`src/rtl/uart_pkg.sv`:
```
// Shared UART definitions: FSM state encoding, default frame/baud constants
// and a counter-width helper, common to the transmitter and a future receiver.
package uart_pkg;

    localparam int UART_DBIT       = 8;
    localparam int UART_SB_TICK    = 16;
    localparam int UART_DVSR       = 326;  // 50 MHz / (16 * 9600)
    localparam int UART_OVERSAMPLE = 16;

    typedef enum logic [1:0] {
        IDLE,
        START,
        DATA,
        STOP
    } tx_state_t;

    function automatic int cnt_width(input int max_count);
        return (max_count > 1) ? $clog2(max_count) : 1;
    endfunction

endpackage

```
`src/rtl/fifo_uart_tx_baud_gen.sv`:
```
// Mod-DVSR counter producing a one-cycle oversampling tick; held at zero
// while clr is high so the first tick lands DVSR cycles after release.
module baud_gen
    import uart_pkg::*;
#(
    parameter int DVSR = UART_DVSR
) (
    input  logic clk,
    input  logic reset,
    input  logic clr,
    output logic tick
);

    localparam int CW = cnt_width(DVSR);

    logic [CW-1:0] cnt;

    assign tick = (cnt == CW'(DVSR - 1)) && !clr;

    // NOTE: sequential state is always assigned with <= so every flop
    // samples the pre-edge values, independent of block ordering.
    always_ff @(posedge clk or negedge reset) begin
        if (!reset) begin
            cnt <= '0;
        end else if (clr || tick) begin
            cnt <= '0;
        end else begin
            cnt <= cnt + 1'b1;
        end
    end

endmodule

```
`src/rtl/fifo_uart_tx.sv`:
```
// 8N1 UART transmitter draining a FIFO read port: pops one byte per frame
// with a single-cycle rd pulse and shifts it out LSB first.
module fifo_uart_tx
    import uart_pkg::*;
#(
    parameter int DBIT    = UART_DBIT,
    parameter int SB_TICK = UART_SB_TICK,
    parameter int DVSR    = UART_DVSR
) (
    input  logic            clk,
    input  logic            reset,
    input  logic            tx_en,
    input  logic            fifo_empty,
    input  logic [DBIT-1:0] fifo_r_data,
    output logic            fifo_rd,
    output logic            tx,
    output logic            tx_busy,
    output logic            tx_done_tick
);

    localparam int S_W = cnt_width((SB_TICK > UART_OVERSAMPLE) ? SB_TICK : UART_OVERSAMPLE);
    localparam int N_W = cnt_width(DBIT);

    tx_state_t       state, state_next;
    logic [S_W-1:0]  s, s_next;
    logic [N_W-1:0]  n, n_next;
    logic [DBIT-1:0] b, b_next;
    logic            tx_reg, tx_next;
    logic            done_reg, done_next;
    logic            tick;
    logic            baud_clr;

    assign baud_clr = (state == IDLE);

    baud_gen #(
        .DVSR(DVSR)
    ) u_baud_gen (
        .clk  (clk),
        .reset(reset),
        .clr  (baud_clr),
        .tick (tick)
    );

    always_ff @(posedge clk or negedge reset) begin
        if (!reset) begin
            state    <= IDLE;
            s        <= '0;
            n        <= '0;
            b        <= '0;
            tx_reg   <= 1'b1;
            done_reg <= 1'b0;
        end else begin
            state    <= state_next;
            s        <= s_next;
            n        <= n_next;
            b        <= b_next;
            tx_reg   <= tx_next;
            done_reg <= done_next;
        end
    end

    // NOTE: every output of this block gets a default first, so no path
    // leaves a signal unassigned and no latch is inferred.
    always_comb begin
        state_next = state;
        s_next     = s;
        n_next     = n;
        b_next     = b;
        tx_next    = tx_reg;
        done_next  = 1'b0;
        unique case (state)
            IDLE: begin
                tx_next = 1'b1;
                if (fifo_rd) begin
                    b_next     = fifo_r_data;
                    tx_next    = 1'b0;
                    s_next     = '0;
                    state_next = START;
                end
            end
            START: begin
                if (tick) begin
                    if (s == S_W'(UART_OVERSAMPLE - 1)) begin
                        s_next     = '0;
                        n_next     = '0;
                        tx_next    = b[0];
                        state_next = DATA;
                    end else begin
                        s_next = s + 1'b1;
                    end
                end
            end
            DATA: begin
                if (tick) begin
                    if (s == S_W'(UART_OVERSAMPLE - 1)) begin
                        s_next = '0;
                        if (n == N_W'(DBIT - 1)) begin
                            tx_next    = 1'b1;
                            state_next = STOP;
                        end else begin
                            b_next  = b >> 1;
                            tx_next = b_next[0];
                            n_next  = n + 1'b1;
                        end
                    end else begin
                        s_next = s + 1'b1;
                    end
                end
            end
            STOP: begin
                if (tick) begin
                    if (s == S_W'(SB_TICK - 1)) begin
                        s_next     = '0;
                        done_next  = 1'b1;
                        state_next = IDLE;
                    end else begin
                        s_next = s + 1'b1;
                    end
                end
            end
            default: state_next = IDLE;
        endcase
    end

    // The reset term keeps a byte from being popped (and lost) while held in reset.
    always_comb begin
        fifo_rd = (state == IDLE) && tx_en && !fifo_empty && reset;
        tx_busy = (state != IDLE);
    end

    assign tx           = tx_reg;
    assign tx_done_tick = done_reg;

endmodule

```
`config.mk`:
```
export PLATFORM = ihp-sg13g2
export DESIGN_NAME = fifo_uart_tx
export DESIGN_NICKNAME = d
export VERILOG_FILES = /design/src/rtl/uart_pkg.sv /design/src/rtl/fifo_uart_tx_baud_gen.sv /design/src/rtl/fifo_uart_tx.sv
export SDC_FILE = /design/constraint.sdc
export NUM_CORES = 1
export LEC_CHECK = 0
export CAP_MARGIN = 20
export CORE_ASPECT_RATIO = 1.2
export CORE_UTILIZATION = 40
export DETAILED_ROUTE_END_ITERATION = 12
export DONT_BUFFER_PORTS = 1
export GPL_TIMING_DRIVEN = 1
export PLACE_DENSITY = 0.58
export SYNTH_ARGS = -nofsm -noshare
export SYNTH_HDL_FRONTEND = slang
export SYNTH_SLANG_ARGS = --single-unit
```
`constraint.sdc`:
```
create_clock -name clk -period 1.2 [get_ports clk]
set_input_delay 0.12 -clock clk [delete_from_list [all_inputs] [get_ports clk]]
set_output_delay 0.12 -clock clk [all_outputs]
set_load 0.01 [all_outputs]
```
==> results by group, run 1 <==
Outcome
  – Status: finished clean

STA
  – Slew HR: 91.3%
  – RSZ-0062 raised after global routing: no
  – Period minus WS final: 1.11 ns
  – Post-Route Skew: roughly 0.0050 ns
  – Final Cycle Share: 92.7%
  – Hold WS: 0.0213 ns
  – F_max: 0.899 GHz
  – Setup TNS: 0 ns
  – # setup viols final: 0
  – Worst Tran Pin Value: 0.218 ns
  – Slew Viols, Final: 0
  – Final hold violations: 0
  – Max-fanout violation count: 0

Hold path
  – Hold Crit Class: input port to asynchronous set/reset pin

Final layout
  – Max reg flops: 9
  – Share of cells above drive strength 1: 10.5%
  – Antenna Cells: 0
  – Final nets: 242
  – Biggest regs: u_baud_gen.cnt (9), b (8), s (4)
  – Area growth syn-to-layout: 5.10%
  – Most flop-heavy register: u_baud_gen.cnt

Route
  – Vias: about 1600
  – Routed WL per cell: 25.6 um
  – DRC Markers: 0
  – Initial DRC count: 96
  – ANT nets after route: 0
  – Vias per cell: 6.97
  – Final wirelength: 5830 um
  – Drt first pass iters: 4

Die
  – Die width: 117 um
  – Rows: 25
  – I/O Pins: 16
  – Num tapcells: 0
  – Die Height: between 100 and 150 um
  – Die ar.: 15500 um2
  – Core area: 7670 um2
  – Initial Utilization: 41.7%

Pwr
  – Leakage power: roughly 280 nW
  – Pwr dens: ~470 nW/um2
  – Worst vdd ir: 0.00329 V

Critical path
  – Critical Path Source Type: register
  – CP Class: register to register
  – Worst Path Arrival: 1.16 ns
  – Worst path required time: 1.25 ns
  – Flop2flop setup slack: roughly 0.087 ns
  – RR Endpoint: b[4]
  – Crit Path Max Fanout: 8
  – Critical R2R Launch: n[1]
  – Setup crit end kind: register
  – Worst Reg-to-Reg Cells: 5

Clocking
  – Worst-skew pair later-pin latency: around 0.2 ns
  – Clock root buffer: buf_4
  – Cts bufs inserted: 5
  – H-tree lvl count: 2
  – Max Root-Sink Buffers: 2
  – Clk sinks: 28
  – Clock transition at path regs: approximately 0.050 ns
  – CTS tree: done
  – # hold bufs at CTS: 0

Synth
  – Synth Area per Inst: 15.7 um2
  – Syn Nets: 216
  – Synth Register Bits: 28
  – Post-synthesis cell type count: 31
  – Post-Syn Area: 3200 um2
  – Cells after synthesis: 204
  – Largest cells by area after synthesis: dfrbpq_1 43%, o21ai_1 6.5%, a221oi_1 4.5%, buf_8 4.4%, and3_1 4.4%
  – Post-synth top area share: 42.9%
  – Largest area contributor in the netlist: dfrbpq_1
  – Synth Warn #: 1
  – Seq/Total Area, Yosys: a little over two fifths

Global routing
  – Largest net degree at the start of global routing: 30
  – Grt total ovfl: 0
  – Gr usage total: 5.32%
  – First-pass GRT wire length: 9490 um
  – Vias in the first global route: 1587
  – Initial antenna violation count: 0

Job
  – Max-Cap Viols: 0

Placed design
  – HPWL after DPL: 4370 um
  – I/O Buffers: 0
  – GPL Wtd Cong: 0.455
[synth_stat cells]
master,number
and2_1,5
nor3_2,1
xor2_1,6
nor2b_2,2
nand3b_1,3
a221oi_1,10
nor2_1,18
nand2_1,9
buf_2,8
a21oi_2,1
xnor2_1,3
nand3_1,7
and2_2,1
nor2_2,1
and3_1,11
nor2b_1,9
nand4_1,6
nor4_1,4
a21o_1,1
nand2_2,1
a22oi_1,5
buf_8,6
or2_2,1
nor3_1,3
or2_1,7
o21ai_1,23
nand2b_1,2
dfrbpq_1,28
and4_1,3
a21oi_1,9
inv_1,10
[cell usage in the layout, fill, tap and decap left out, types with 2 or more instances in the layout]
| cell type | Yosys | final |
|---|---|---|
| inv_1 | 10 | 9 |
| and4_1 | 3 | 2 |
| buf_1 | 0 | 25 |
| a21oi_1 | 9 | 9 |
| nand3b_1 | 3 | 3 |
| nand3_1 | 7 | 7 |
| nand4_1 | 6 | 6 |
| a221oi_1 | 10 | 10 |
| and2_1 | 5 | 5 |
| dfrbpq_1 | 28 | 28 |
| buf_2 | 8 | 3 |
| nor2b_2 | 2 | 2 |
| nor2_1 | 18 | 18 |
| buf_4 | 0 | 9 |
| nand2_1 | 9 | 9 |
| xor2_1 | 6 | 6 |
| xnor2_1 | 3 | 3 |
| nor3_1 | 3 | 3 |
| and3_1 | 11 | 11 |
| nand2b_1 | 2 | 2 |
| or2_1 | 7 | 7 |
| o21ai_1 | 23 | 23 |
| nor4_1 | 4 | 3 |
| a22oi_1 | 5 | 5 |
| nor2b_1 | 9 | 9 |
[logic make-up (layout without fill, tap and decap cells)]
kind of cell / Yosys count / count (layout) / synth area share [%]
compound gates: 49 / 49 / 16.2
xor+xnor: 9 / 9 / 4.08
buf+inv: 24 / 48 / 8.40
flops: 28 / 28 / 42.9
simple gates: 94 / 94 / 28.5
[report_power, final]
part | internal (mW) | total, mW | switching (mW)
combinational | 0.00940 | 0.0190 | 0.00959
sequential | 1.21 | 1.21 | 0
clock | 0.154 | 0.341 | 0.187
[how the worst max path moves through the flow]
stage / slack [ns] / cells past startpoint / from / end
finish: 0.09 / 5 / n[1] / b[4]
global route: 0.001 / 5 / state[1] / b[4]
CTS: 0.01 / 6 / state[1] / fifo_rd
detailed placement: 0.07 / 5 / u_baud_gen.cnt[2] / s[1]
global placement: 0.09 / 6 / u_baud_gen.cnt[6] / n[0]
floorplan: 0.20 / 5 / u_baud_gen.cnt[6] / n[1]
[cell type report]
type                    count  area (um2)
repair buffers             33         290
multi-input cells         152        1570
fillers                   470        4300
flip-flops and latches     28        1370
inverters                  10        56.2
clock buffers               5        72.6
[per-layer routing]
layer	track usage, %	wire (um)
Metal5	0	12
Metal4	0.780	338
Metal3	7.31	2250
Metal2	14.3	3230
[metrics by stage]
stage                     worst slack [ns]  cells  util [%]  area, um2  total power [mW]
after floorplan                      0.198    204         -       3200              1.24
after global placement              0.0909    217      41.7       3200              1.25
after detailed placement            0.0651    217      41.7       3200              1.25
after CTS                           0.0142    222      42.7       3270              1.59
after global routing               0.00148    228      43.9       3360              1.61
final                               0.0872    228      43.9       3360              1.57
[worst max-delay path, cell delays in order, from the launching register on]
cell	delay (ns)
dfrbpq_1	0.21
and3_1	0.21
a21oi_2	0.14
buf_2	0.14
and3_1	0.09
a221oi_1	0.17
[timing repair]
| action | in CTS | in global routing |
|---|---|---|
| pin swaps | 0 | 2 |
| setup endpoints to repair | 1 | 19 |
| gates resized for setup | 1 | 6 |
| setup buffers | 0 | 6 |
No activity file was read; power rests on OpenSTA's default activity.
==> run 2: changes to the inputs <==
- CTS_BUF_LIST: unset -> sg13g2_buf_2
- GPL_ROUTABILITY_DRIVEN: unset -> 0
==> run 2 against run 1 <==
The run now ends with max-fanout violations unresolved. Flip-flop and latch count unchanged. Utilization unchanged. Cell area unchanged. Clock skew up 0.0037 ns. Largest cell class unchanged.
==> results by group, run 2 (synthesis results as in run 1) <==
Clocking
  – H-tree lvl count: 2
  – Clk sinks: 28
  – Cts bufs inserted: 5
  – Clock transition at path regs: 0.08 ns
  – Max Root-Sink Buffers: 2
  – CTS tree: done
  – Worst-skew pair later-pin latency: 0.21 ns
  – Clock root buffer: buf_2

Critical path
  – Worst Path Arrival: 1.18 ns
  – Crit Path Max Fanout: 8
  – Setup crit end kind: register
  – Worst path required time: 1.26 ns
  – Critical Path Source Type: register
  – CP Class: register to register

Die
  – I/O Pins: 16
  – Core area: roughly 7700 um2
  – Num tapcells: 0
  – Die ar.: 15500 um2
  – Rows: 25
  – Initial Utilization: between 40% and 50%
  – Die width: 117 um
  – Die Height: about 130 um

Global routing
  – Largest net degree at the start of global routing: 30
  – Gr usage total: under 10%
  – Vias in the first global route: 1586
  – Grt total ovfl: 0
  – First-pass GRT wire length: 9480 um
  – Initial antenna violation count: 0

Route
  – Drt first pass iters: 4
  – DR WL Metal4: 335 um
  – Metal3 Wirelength: approximately 2300 um
  – Metal2 WL: 3330 um
  – Initial DRC count: roughly 80
  – ANT nets after route: 0
  – Routed WL per cell: between 20 and 30 um
  – Vias per cell: 6.89
  – Vias: around 1600
  – DRC Markers: 0
  – Final wirelength: 5930 um

Placed design
  – Inst Count DP: 217
  – HPWL after DPL: 4370 um
  – Dpl ws: 0.0651 ns
  – I/O Buffers: 0

Final layout
  – Share of cells above drive strength 1: around 12%
  – Area of the multi-input gates: between 1500 and 2000 um2
  – FF+latch area: 1380 um2
  – Commonest non-fill, non-tap cell in the layout: dfrbpq_1
  – Cell Count, Final, Fillers Out: 230
  – Max reg flops: 9
  – Biggest regs: u_baud_gen.cnt (9), b (8), s (4)
  – Antenna Cells: 0
  – Commonest non-fill, non-tap cells in the layout: 26 x dfrbpq_1, 24 x buf_1, 23 x o21ai_1
  – Most flop-heavy register: u_baud_gen.cnt
  – Final nets: 244
  – Area growth syn-to-layout: 5.10%
  – FILL cells: 478

STA
  – Worst Tran Pin Value: 0.553 ns
  – Max-fanout violation count: 2
  – F_max: 0.890 GHz
  – Period minus WS final: 1.12 ns
  – # setup viols final: 0
  – Post-Route Skew: 0.00875 ns
  – Setup TNS: 0 ns
  – Slew Viols, Final: 0
  – PnR worst setup slack: about 0.077 ns
  – Final hold violations: 0
  – Slew HR: 78.0%
  – Final Cycle Share: 93.6%
  – RSZ-0062 raised after global routing: no

Pwr
  – Power, Total: 1.50 mW
  – Pwr dens: 447 nW/um2
  – Worst vdd ir: 0.00250 V
  – Leakage power: 281 nW

Outcome
  – Status: complete, but fails checks
  – Violated checks: max-fanout violations

Hold path
  – Hold Crit Class: input port to register

Job
  – Max-Cap Viols: 0
run 2: cell count changes in the layout (fill, tap and decap cells not counted), sizes merged:
cell,previous run,this run
dlygate4sd3,0,2
run 2: through the flow:
step / hold WS (ns) / util [%] / instance area (um2)
after detailed placement: 0.236 / 41.7 / 3200
after global placement: 0.234 / 41.7 / 3200
after floorplan: 0.217 / - / 3200
after global routing: 0.0346 / 43.9 / 3360
after CTS: 0.00448 / 42.4 / 3250
final: 0.0472 / 43.9 / 3360
run 2: final cells by class:
type / count / share of cell area [%]
clock buffer: 5 / 1.35
inverter: 10 / 1.78
multi-input combinational: 152 / 46.8
sequential: 28 / 40.9
timing repair buffer: 35 / 9.17
run 2: repair_timing:
action,CTS,global route
setup buffers,0,6
hold endpoints to repair,0,10
hold buffers,0,2
pin swaps,0,2
setup endpoints to repair,2,17
gates resized for setup,2,10
run 2: where the power goes:
part / internal (mW) / switching [mW]
clock: 0.0842 / 0.184
sequential: 1.20 / 0
combinational: 0.0129 / 0.0216
run 2: path summary, 6_finish.rpt:
kind | to | slack (ns) | cells after the start | start
hold reg to reg | b[2] | 0.32 | 2 | b[2]
setup / recovery | b[4] | 0.08 | 5 | n[1]
max in group asynchronous | tx | 0.29 | 1 | reset
hold / removal | b[7] | 0.05 | 2 | fifo_r_data[7]
min in group asynchronous | u_baud_gen.cnt[6] | 0.61 | 1 | reset
setup reg to reg | b[4] | 0.08 | 5 | n[1]
run 2: worst max-delay path, stage by stage, from the launching register on:
cell      delay (ns)
dfrbpq_1        0.23
and3_1          0.20
a21oi_2         0.14
buf_2           0.14
and3_1          0.09
a221oi_1        0.17
run 2: metal layers:
layer / GRT usage, % / part of all wire (%) / up-vias
Metal1: - / - / 799
Metal2: 14.4 / 56 / 737
Metal3: 7.31 / 38 / 49
Metal4: 0.780 / 5.6 / 0
Metal5: 0 / 0 / -
==> run 3: changes to the inputs <==
- PLACE_DENSITY: 0.58 -> 0.64
==> run 3 against run 2 <==
The run still ends with max-fanout violations unresolved. Clock power is essentially flat. Critical path depth is the same. Maximum frequency up 1.6%. Total power grew 0.19%. Critical path type unchanged. Via count is 1.6% lower. Clock skew fell by 0.00092 ns. Sequential share of layout area fell by 0.12 points. Hold slack worse by 0.011 ns.
==> results by group, run 3 (synthesis results as in run 1) <==
Outcome
  – Status: complete, but fails checks
  – Violated checks: max-fanout violations

STA
  – Slew HR: 85.3%
  – RSZ-0062 raised after global routing: no
  – Worst Tran Pin Value: roughly 0.37 ns
  – # setup viols final: 0
  – Final hold violations: 0
  – Period minus WS final: between 1 and 1.5 ns
  – F_max: roughly 0.90 GHz
  – Post-Route Skew: 0.00784 ns
  – Final Cycle Share: 92.1%
  – Slew Viols, Final: 0
  – Hold WS: 0.0363 ns
  – Max-fanout violation count: 2
  – PnR worst setup slack: 0.0947 ns
  – Setup TNS: 0 ns

Pwr
  – Leakage power: 278 nW
  – Clock power frac: ~18%
  – Pwr dens: ~450 nW/um2
  – Worst vdd ir: 0.00360 V
  – Sw Share: between 10% and 20%
  – P_int: 1.30 mW
  – Net Switching: a little over 0.2 mW
  – Comb power frac: 2.5%
  – Register share of total power: 79.7%
  – Power, Total: around 1.5 mW

Route
  – Metal2 WL: ~3200 um
  – ANT nets after route: 0
  – Drt first pass iters: 4
  – Vias: 1560
  – Final wirelength: 5800 um
  – DRC Markers: 0
  – Routed WL per cell: approximately 25 um
  – Metal3 Wirelength: 2410 um
  – DR WL Metal4: 147 um
  – Initial DRC count: 98
  – Vias per cell: just under 7

Global routing
  – Initial antenna violation count: 0
  – Largest net degree at the start of global routing: 30
  – Gr usage total: between 5 and 6%
  – Vias in the first global route: 1501
  – Grt total ovfl: 0
  – First-pass GRT wire length: 8990 um

Clocking
  – Max Root-Sink Buffers: 2
  – Clock root buffer: buf_2
  – Cts bufs inserted: 5
  – CTS tree: done
  – Clk sinks: 28
  – Worst-skew pair later-pin latency: 0.21 ns
  – H-tree lvl count: 2
  – Clock transition at path regs: ~0.080 ns

Final layout
  – Share of cells above drive strength 1: 12.1%
  – Biggest regs: u_baud_gen.cnt (9), b (8), s (4)
  – Commonest non-fill, non-tap cell in the layout: dfrbpq_1
  – Commonest non-fill, non-tap cells in the layout: 27 x dfrbpq_1, 23 x o21ai_1, 21 x buf_1
  – Most flop-heavy register: u_baud_gen.cnt
  – Max reg flops: 9
  – Area growth syn-to-layout: 5.28%
  – Final nets: between 200 and 250
  – Design area: 3370 um2
  – Cell Count, Final, Fillers Out: between 200 and 250
  – Core Util, Final: 43.9%
  – Antenna Cells: 0

Die
  – Initial Utilization: a little over two fifths
  – Core area: roughly 7700 um2
  – Die ar.: 15500 um2
  – Num tapcells: 0
  – Rows: 25
  – Die width: 117 um
  – I/O Pins: 16
  – Die Height: about 130 um

Job
  – Max-Cap Viols: 0

Critical path
  – Worst Path Arrival: about 1.2 ns
  – Crit Path Max Fanout: 7
  – Worst path required time: roughly 1.3 ns
  – Cell with the biggest individual delay on the critical path: and4_2
  – Worst stage delay on the critical path: 0.26 ns
  – Critical Path Source Type: register
  – CP bufs+invs: 1
  – CP Class: register to register
  – Setup crit end kind: register
  – Crit-path cells: and4_2, and2_2, nand2_2, buf_2, a221oi_1
  – Delay-heaviest family, CP: simple AND/OR/NAND/NOR gates

Placed design
  – HPWL after DPL: a little over 4000 um
  – Dpl ws: slightly above 0.04 ns
  – Area after DPL: 3190 um2
  – Inst Count DP: 216
  – I/O Buffers: 0

Hold path
  – Hold Crit Class: input port to register
[run 3: cell count changes in the layout (fill, tap and decap cells not counted)]
cell           before  now
buf_1              24   21
buf_2              12   14
buf_4               1    2
buf_8               1    0
dfrbpq_1           26   27
dfrbpq_2            2    1
dlygate4sd3_1       2    4
inv_1               9   10
inv_4               1    0
nor2b_1             9    8
nor2b_2             2    3
nor4_1              3    4
nor4_2              1    0
[run 3: power groups by stage]
stage	Sequential [mW]	Clock, mW	Combinational, mW
floorplan	1.23	0	0.0138
global placement	1.23	0	0.0169
detailed placement	1.23	0	0.0169
CTS	1.20	0.282	0.0170
global route	1.20	0.308	0.0419
finish	1.20	0.268	0.0375
[run 3: what timing repair did]
action / CTS / global route
pin swaps: 0 / 2
cloned: 0 / 0
endpoints found under the hold margin: 0 / 13
setup buffers: 0 / 6
hold buffers: 0 / 4
setup endpoints to repair: 1 / 16
gates resized for setup: 1 / 5
[run 3: worst paths after layout]
check	start	to	slack, ns	cells past startpoint
hold / removal	fifo_r_data[7]	b[7]	0.04	2
setup / recovery	s[2]	b[4]	0.09	5
hold reg to reg	b[2]	b[2]	0.31	2
setup reg to reg	s[2]	b[4]	0.09	5
min in group asynchronous	reset	u_baud_gen.cnt[8]	0.42	1
max in group asynchronous	reset	b[4]	0.47	1
[run 3: cell type report]
| class | count | area (um2) |
|---|---|---|
| multi-input combinational | 152 | 1570 |
| timing repair buffer | 36 | 328 |
| sequential | 28 | 1370 |
| inverter | 10 | 54.4 |
| fill | 492 | 4300 |
| clock buffer | 5 | 45.4 |
[run 3: metal layers]
| metal | part of all wire, % | global-route usage, % | vias up |
|---|---|---|---|
| Metal1 | - | - | 803 |
| Metal2 | 56 | 13.9 | 729 |
| Metal3 | 42 | 7.56 | 28 |
| Metal4 | 2.5 | 0 | 0 |
| Metal5 | 0 | 0 | - |
[run 3: worst reg2reg max path: cells and delay by family (launching register included)]
family	cells	stage delay (ns)
DFF	1	0.25
and+or+nand+nor	3	0.47
AOI/OAI and AO/OA	1	0.14
buffers and inverters	1	0.11
